[src/rtl/clk_rst_smpl_pkg.sv]
// clk_rst_smpl_pkg: shared constants, decimation clamp/rate helpers and retune state type
`timescale 1ns/1ps
package clk_rst_smpl_pkg;
   localparam int SMPL_PER_WRD_DEF = 4;
   localparam int RETUNE_CYC_DEF   = 16;
   localparam int SMPL_CNT_W       = $clog2(SMPL_PER_WRD_DEF);
   localparam int RETUNE_W         = $clog2(RETUNE_CYC_DEF);

   typedef enum logic {RUN, HOLD} retune_state_t;

   function automatic int eff_dec(input int dec, input int max_dec);
      return (dec > max_dec) ? max_dec : dec;
   endfunction

   // a word's worth of samples arrives within one clk period, so full never drops
   function automatic logic is_fast(input int dec, input int sys_div_log2, input int smpl_per_wrd);
      return dec + $clog2(smpl_per_wrd) <= sys_div_log2;
   endfunction
endpackage

[src/rtl/rst_synch_neg.sv]
// rst_synch_neg: two-flop reset synchroniser on negedge clock with asynchronous clear
`timescale 1ns/1ps
module rst_synch_neg (
   input  logic clk_i,
   input  logic arst_ni,
   input  logic d_i,
   output logic q_o
);
   logic [1:0] sync_q;

   always_ff @(negedge clk_i or negedge arst_ni)
      if (!arst_ni) sync_q <= '0;
      else          sync_q <= {sync_q[0], d_i};

   assign q_o = sync_q[1];
endmodule

[src/rtl/clk_rst_smpl_gen.sv]
// clk_rst_smpl_gen: system clock divide, reset synchronisation, decimated sample clock,
// glitch-free retune and RAM word write strobe for the capture front end
`timescale 1ns/1ps
module clk_rst_smpl_gen
   import clk_rst_smpl_pkg::*;
#(
   parameter int SYS_DIV_LOG2 = 2,
   parameter int DEC_W        = 4,
   parameter int MAX_DEC      = 10,
   parameter int SMPL_PER_WRD = SMPL_PER_WRD_DEF,
   parameter int RETUNE_CYC   = RETUNE_CYC_DEF
)(
   input  logic             clk400MHz,
   input  logic             RST_n,
   input  logic             locked,
   input  logic [DEC_W-1:0] decimator,
   output logic             clk,
   output logic             smpl_clk,
   output logic             rst_n,
   output logic             wrt_smpl,
   output logic             dec_busy
);
   localparam int CW = $clog2(SMPL_PER_WRD);
   localparam int RW = $clog2(RETUNE_CYC);

   logic [1:0]              lock_q;
   logic                    locked_s, arst_n, lock_sys_q;
   logic [SYS_DIV_LOG2-1:0] sys_q;

   always_ff @(posedge clk400MHz or negedge RST_n)
      if (!RST_n) lock_q <= '0;
      else        lock_q <= {lock_q[0], locked};

   assign locked_s = lock_q[1];
   assign arst_n   = RST_n & locked_s;

   always_ff @(posedge clk400MHz or negedge arst_n)
      if (!arst_n) sys_q <= '0;
      else         sys_q <= sys_q + 1'b1;

   assign clk = sys_q[SYS_DIV_LOG2-1];

   always_ff @(negedge clk or negedge arst_n)
      if (!arst_n) lock_sys_q <= 1'b0;
      else         lock_sys_q <= locked_s;

   rst_synch_neg u_rst_synch (
      .clk_i   (clk),
      .arst_ni (arst_n),
      .d_i     (lock_sys_q),
      .q_o     (rst_n)
   );

   retune_state_t    state_q, state_d;
   logic [DEC_W-1:0] dec_req, dec_q, dec_d, tgt_q, tgt_d;
   logic [RW-1:0]    rcnt_q, rcnt_d;

   assign dec_req = DEC_W'(eff_dec(int'(decimator), MAX_DEC));

   always_ff @(negedge clk400MHz or negedge arst_n)
      if (!arst_n) begin
         state_q <= RUN;
         dec_q   <= DEC_W'(MAX_DEC);
         tgt_q   <= DEC_W'(MAX_DEC);
         rcnt_q  <= '0;
      end else begin
         state_q <= state_d;
         dec_q   <= dec_d;
         tgt_q   <= tgt_d;
         rcnt_q  <= rcnt_d;
      end

   // a new request while holding restarts the hold with the latest target
   always_comb begin
      state_d = state_q;
      dec_d   = dec_q;
      tgt_d   = tgt_q;
      rcnt_d  = rcnt_q;
      if (state_q == RUN) begin
         if (dec_req != dec_q) begin
            state_d = HOLD;
            tgt_d   = dec_req;
            rcnt_d  = RW'(RETUNE_CYC - 1);
         end
      end else if (dec_req != tgt_q) begin
         tgt_d  = dec_req;
         rcnt_d = RW'(RETUNE_CYC - 1);
      end else if (rcnt_q == '0) begin
         state_d = RUN;
         dec_d   = tgt_q;
      end else begin
         rcnt_d = rcnt_q - 1'b1;
      end
   end

   assign dec_busy = (state_q == HOLD);

   logic [MAX_DEC-1:0] dcnt_q, sel;
   logic               div_q, fast;

   always_ff @(negedge clk400MHz or negedge arst_n)
      if (!arst_n) begin
         dcnt_q <= '0;
         div_q  <= 1'b0;
      end else begin
         dcnt_q <= (!lock_sys_q || dec_busy) ? '0 : dcnt_q + 1'b1;
         div_q  <= !dec_busy && |(dcnt_q & sel);
      end

   assign sel      = (dec_q == '0) ? '0 : MAX_DEC'(1) << (dec_q - 1'b1);
   assign smpl_clk = dec_busy ? 1'b0 : ((dec_q == '0) ? clk400MHz : div_q);
   assign fast     = is_fast(int'(dec_q), SYS_DIV_LOG2, SMPL_PER_WRD);

   logic          sclr_n, sfull_q, full_d_q, wrt_q;
   logic [CW-1:0] scnt_q;

   assign sclr_n = lock_sys_q & ~dec_busy;

   // full counter restarts only once the clk side has seen it full
   always_ff @(negedge smpl_clk or negedge sclr_n)
      if (!sclr_n) scnt_q <= '0;
      else         scnt_q <= (&scnt_q) ? (sfull_q ? '0 : scnt_q) : scnt_q + 1'b1;

   always_ff @(posedge clk or negedge sclr_n)
      if (!sclr_n) sfull_q <= 1'b0;
      else         sfull_q <= &scnt_q;

   always_ff @(posedge clk or negedge arst_n)
      if (!arst_n) begin
         full_d_q <= 1'b0;
         wrt_q    <= 1'b0;
      end else begin
         full_d_q <= sfull_q;
         wrt_q    <= rst_n & sfull_q & (~full_d_q | fast);
      end

   assign wrt_smpl = wrt_q & ~dec_busy;
endmodule

[config.mk]
export PLATFORM = ihp-sg13g2
export DESIGN_NAME = clk_rst_smpl_gen
export DESIGN_NICKNAME = d
export VERILOG_FILES = /design/src/rtl/clk_rst_smpl_pkg.sv /design/src/rtl/rst_synch_neg.sv /design/src/rtl/clk_rst_smpl_gen.sv
export SDC_FILE = /design/constraint.sdc
export NUM_CORES = 1
export LEC_CHECK = 0
export BUFFER_PORTS_ARGS = -buffer_cell sg13g2_buf_2
export CAP_MARGIN = 20
export CELL_PAD_IN_SITES_DETAIL_PLACEMENT = 0
export CELL_PAD_IN_SITES_GLOBAL_PLACEMENT = 1
export CORE_AREA = 22 22 135 138
export CTS_CLUSTER_SIZE = 6
export DETAILED_ROUTE_END_ITERATION = 8
export DIE_AREA = 0 0 157 160
export HOLD_SLACK_MARGIN = 0.05
export PLACE_DENSITY_LB_ADDON = 0.12
export SYNTH_ARGS = -nofsm -noshare
export SYNTH_HDL_FRONTEND = slang
export SYNTH_SLANG_ARGS = --single-unit
[constraint.sdc]
create_clock -name clk400MHz -period 1.92 [get_ports clk400MHz]
set_input_delay 0.192 -clock clk400MHz [delete_from_list [all_inputs] [get_ports clk400MHz]]
set_output_delay 0.192 -clock clk400MHz [all_outputs]
set_load 0.03 [all_outputs]
==> results.txt, run 1 <==
Die W -> 157 um
Initial Util -> 0.245
Halt Reason -> [ERROR GRT-0232] Routing congestion too high. Check the congestion heatmap in the GUI.
Post-synth net total -> 179
Seq/Total Area, Yosys -> 0.563
Inst Count DP -> 204
Largest net degree at the start of global routing -> 9
Synth unique cells -> 27
Top Ports -> 12
Die height -> 160 um
Mean Syn Cell Area -> 18.2 sq um
Total global routing overflow -> 65500
Global Route Usage Sum -> 2.65
PortBufs -> 11
Status -> aborted with a tool error
Routability Congestion -> 0.494
Synth warnings -> 1
Register pins left without a clock -> 6
Ys flop type -> dfrbpq_1
Mapped Area -> 0.00314 sq mm
Cells after synthesis -> 172
Endpoints left unconstrained -> 7
Hpwl dp -> 4.01 mm
Fail Step -> global routing (5_1_grt)
#FFs+latches synth -> 36
Row cnt -> 30
through the flow:
step	area, sq um	worst slack, ns
4_1_cts	4250	-0.607
3_5_place_dp	3380	-0.304
2_1_floorplan	3160	-0.179
3_3_place_gp	3380	-0.279
cell families after synthesis:
| logic type | share of synthesized area |
|---|---|
| AO/OA/AOI/OAI | 0.0920 |
| multiplexers | 0.0579 |
| flip-flops | 0.563 |
| XOR/XNOR | 0.0648 |
| AND/OR/NAND/NOR | 0.184 |
| buffers and inverters | 0.0388 |
routing by layer:
| layer | GRT usage | overflow |
|---|---|---|
| Metal5 | 0 | 0 |
| Metal4 | 0.00181 | 0 |
| Metal2 | 0.0990 | 0 |
| Metal3 | 9.36 | 65500 |
cell usage after synthesis (3+ instances only):
cell type | number | area (sq um)
nor2b_1 | 3 | 27.2
nand2_1 | 15 | 109
inv_1 | 12 | 65.3
nand2b_1 | 4 | 36.3
a21oi_1 | 8 | 72.6
mux2_1 | 10 | 181
xnor2_1 | 7 | 102
dfrbpq_1 | 36 | 1760
nor3_1 | 3 | 27.2
o21ai_1 | 14 | 127
and2_1 | 9 | 81.6
nand3_1 | 5 | 45.4
nor2_1 | 19 | 138
a21o_1 | 3 | 38.1
xor2_1 | 7 | 102
repair_timing:
item / CTS
pin swaps: 1
setup endpoints to repair: 4
hold buffers: 3
gates cloned: 0
hold endpoints to repair: 3
setup buffers: 41
resized for setup: 8
==> run 2: changes to the inputs <==
CELL_PAD_IN_SITES_DETAIL_PLACEMENT = not set   (was 0)
CELL_PAD_IN_SITES_GLOBAL_PLACEMENT = not set   (was 1)
CORE_AREA = 22 22 149 152   (was 22 22 135 138)
CTS_CLUSTER_SIZE = not set   (was 6)
DIE_AREA = 0 0 171 174   (was 0 0 157 160)
HOLD_SLACK_MARGIN = not set   (was 0.05)
PLACE_DENSITY_LB_ADDON = 0.15   (was 0.12)
==> run 2 against run 1 <==
Net effect: the flow now finishes, with violations (setup timing); synthesized cell count is the same; synthesized area is the same.
==> results.txt, run 2 <==
Top cells by area in the synthesized netlist -> dfrbpq_1 56%, mux2_1 5.8%, nor2_1 4.4%
Complex-gate fraction of the synthesized area -> 0.0920 (unchanged)
Critical Path Start Type -> flip-flop
Largest net degree at the start of global routing -> 9
Hold Crit Class -> in2reg
Crit path max-delay family -> simple AND/OR/NAND/NOR gates
Seq/Total Area, Yosys -> 0.563 (unchanged)
Row cnt -> 34 (+13%)
Reg-to-Reg Start -> dec_q[0]
Slew Limit Fails -> 0
IR Drop Worst-Case VDD -> 0.00423 V
Slew @ Worst Pin -> 0.193 ns
Die Area -> 0.0298 sq mm
Top-count cell post-synth -> dfrbpq_1
Net count, final -> 294
Diodes inserted -> 0
Mean Syn Cell Area -> 18.2 sq um (unchanged)
Simple-Gate Fraction of Synth Area -> 0.184 (unchanged)
Total number of vias -> 1538
DRC errors left -> 0
Hold endpoint -> lock_q[0]
#FFs+latches synth -> 36 (unchanged)
Non-Filler Instances -> 293
Reg2reg path depth -> 29
Failing checks -> setup timing
Mapped Area -> 0.00314 sq mm (unchanged)
Register pins left without a clock -> 6 (unchanged)
Commonest non-fill, non-tap cell in the layout -> buf_1
Worst-Skew Late Latency -> 0.53 ns
Pre-antenna DRT Iters -> 4
Via/cell ratio -> 5.25
Metal3 Routed Length -> 2.45 mm
Largest family of logic cells by synthesized area -> simple AND/OR/NAND/NOR gates
Synth unique cells -> 27 (unchanged)
PortBufs -> 11 (unchanged)
Vias in the first global route -> 1599
Inst Count DP -> 209 (+2.5%)
Reg with most FFs -> dcnt_q
Ys flop type -> dfrbpq_1
Cells after synthesis -> 172 (unchanged)
Routability Congestion -> 0.476 (-3.5%)
Initial antenna violation count -> 0
Share of cells above drive strength 1 -> 0.181
Die height -> 174 um (+8.8%)
Hpwl dp -> 3.92 mm (-2.1%)
Top Ports -> 12 (unchanged)
Endpoints left unconstrained -> 7 (unchanged)
Critical path's slowest cell -> dfrbpq_1
Slew HR -> 0.923
Total global routing overflow -> 0
Metal4 routed WL -> 158 um
Final setup viols -> 5
Synth area leader -> dfrbpq_1
Crit path kind -> reg2out
Routed length per instance -> 20.7 um
Synth cell count leaders -> 36 x dfrbpq_1, 19 x nor2_1, 15 x nand2_1
Critical path required time -> 1.73 ns
Crit path arrival time -> 2.27 ns
Die W -> 171 um (+8.9%)
Reg clk slew, reported paths -> 0.04 ns
Place WS -> -0.274 ns (+0.0300 ns)
MaxCap Viol Count -> 0
Slowest stage delay, CP -> 0.17 ns
Status -> complete, but fails checks
Commonest cells after routing, fill and taps aside -> 54 x buf_1, 38 x inv_1, 35 x dfrbpq_1, 21 x buf_4, 18 x nor2_1
Pwr dens -> 350 mW/mm^2
Cell leakage power -> 767 nW
Hold path cells -> 2
First-pass GRT wire length -> 9.78 mm
RSZ-0062 raised after global routing -> yes
Final Skew -> 0.0939 ns
Post-synthesis xor/xnor area fraction -> 0.0648 (unchanged)
Routed Antenna Nets -> 0
Worst Slack Setup Final -> -0.546 ns
Top cell type's share of synthesized area -> 0.563 (unchanged)
Worst reg2reg path endpoint -> div_q
Max FFs per register -> 10
CP Capture Type -> output port
R2R Setup Slk -> -0.39 ns
Initial DRC count -> 84
Synth warnings -> 1 (unchanged)
Post-synth net total -> 179 (unchanged)
Area grow syn2layout -> 37.7%
Core ar. -> 0.0163 sq mm
Max FO, Critical Path -> 3
WL Metal2 -> 3.46 mm
Global Route Usage Sum -> 0.0313
Mux cell area share after synthesis -> 0.0579 (unchanged)
Initial Util -> 0.193 (-0.0526)
Max-fanout violation count -> 0
CP most frequent cell -> nand2_2
Taps Inserted -> 0
Hold Crit Start -> locked
Total Power -> 0.00151 W
Final hold violations -> 0
Drt total wl -> 6.07 mm
Crit path buf inv count -> 3
CTS tree -> built
CP cell instances -> nand2b_2 -> nor2_2 -> buf_1 -> nand2_2 -> o21ai_1 -> nand2_2 -> inv_2 -> buf_8
[run 2: cell counts after synthesis]
No cell type changed its count.
[run 2: power breakdown]
part           total [W]  switching (W)  internal [W]
combinational  0.0000716      0.0000358     0.0000358
sequential      0.000779      0.0000116      0.000767
clock           0.000660       0.000269      0.000390
[run 2: through the flow]
stage	area [sq um]	util	setup TNS, ns	hold slack (ns)
floorplan	3160	-	-0.939	0.184
finish	4320	0.265	-1.14	0.122
detailed placement	3470	0.213	-2.96	0.187
global route	4320	0.265	-1.51	0.0796
global placement	3470	0.213	-3.07	0.185
CTS	4250	0.261	-1.29	0.107
[run 2: final cells by class]
cell class	instances	area [sq um]
Multi-Input combinational cell	119	1270
Sequential cell	36	1770
Clock buffer	26	336
Timing Repair Buffer	73	731
Fill cell	1132	12000
Clock inverter	29	160
Inverter	10	54.4
[run 2: routing by layer]
| layer | track usage | part of all wire | up-vias |
|---|---|---|---|
| Metal1 | - | - | 849 |
| Metal4 | 0 | 0.026 | 0 |
| Metal2 | 0.0840 | 0.57 | 656 |
| Metal5 | 0 | 0 | - |
| Metal3 | 0.0452 | 0.40 | 33 |
[run 2: worst reg2reg max path, delay by kind of cell (launching register included)]
family                 cells  stage delay, ns
buffers and inverters     24            1.56
flip-flops                 1            0.17
AND/OR/NAND/NOR            3            0.21
AO/OA/AOI/OAI              2            0.18
[run 2: worst max path at each step]
stage / from / slack [ns] / cells past startpoint / endpoint
global placement: decimator[2] / -0.27 / 8 / rcnt_q[0]
floorplan: decimator[3] / -0.18 / 8 / tgt_q[2]
CTS: dec_q[0] / -0.54 / 7 / smpl_clk
finish: dec_q[0] / -0.55 / 8 / smpl_clk
global route: dec_q[0] / -0.67 / 8 / smpl_clk
detailed placement: decimator[1] / -0.27 / 8 / rcnt_q[0]
[run 2: what timing repair did]
action,CTS,global route
endpoints found under the hold margin,3,0
resized for setup,9,13
hold buffers,2,0
endpoints found under the setup margin,4,5
setup buffers,36,5
pin swaps,6,5
[run 2: logic make-up after synthesis]
logic type | Yosys count
flops | 36
mux | 10
buf+inv | 17
simple gates | 66
xor+xnor | 14
compound gates | 29
Power figures use the tool's default switching activity.
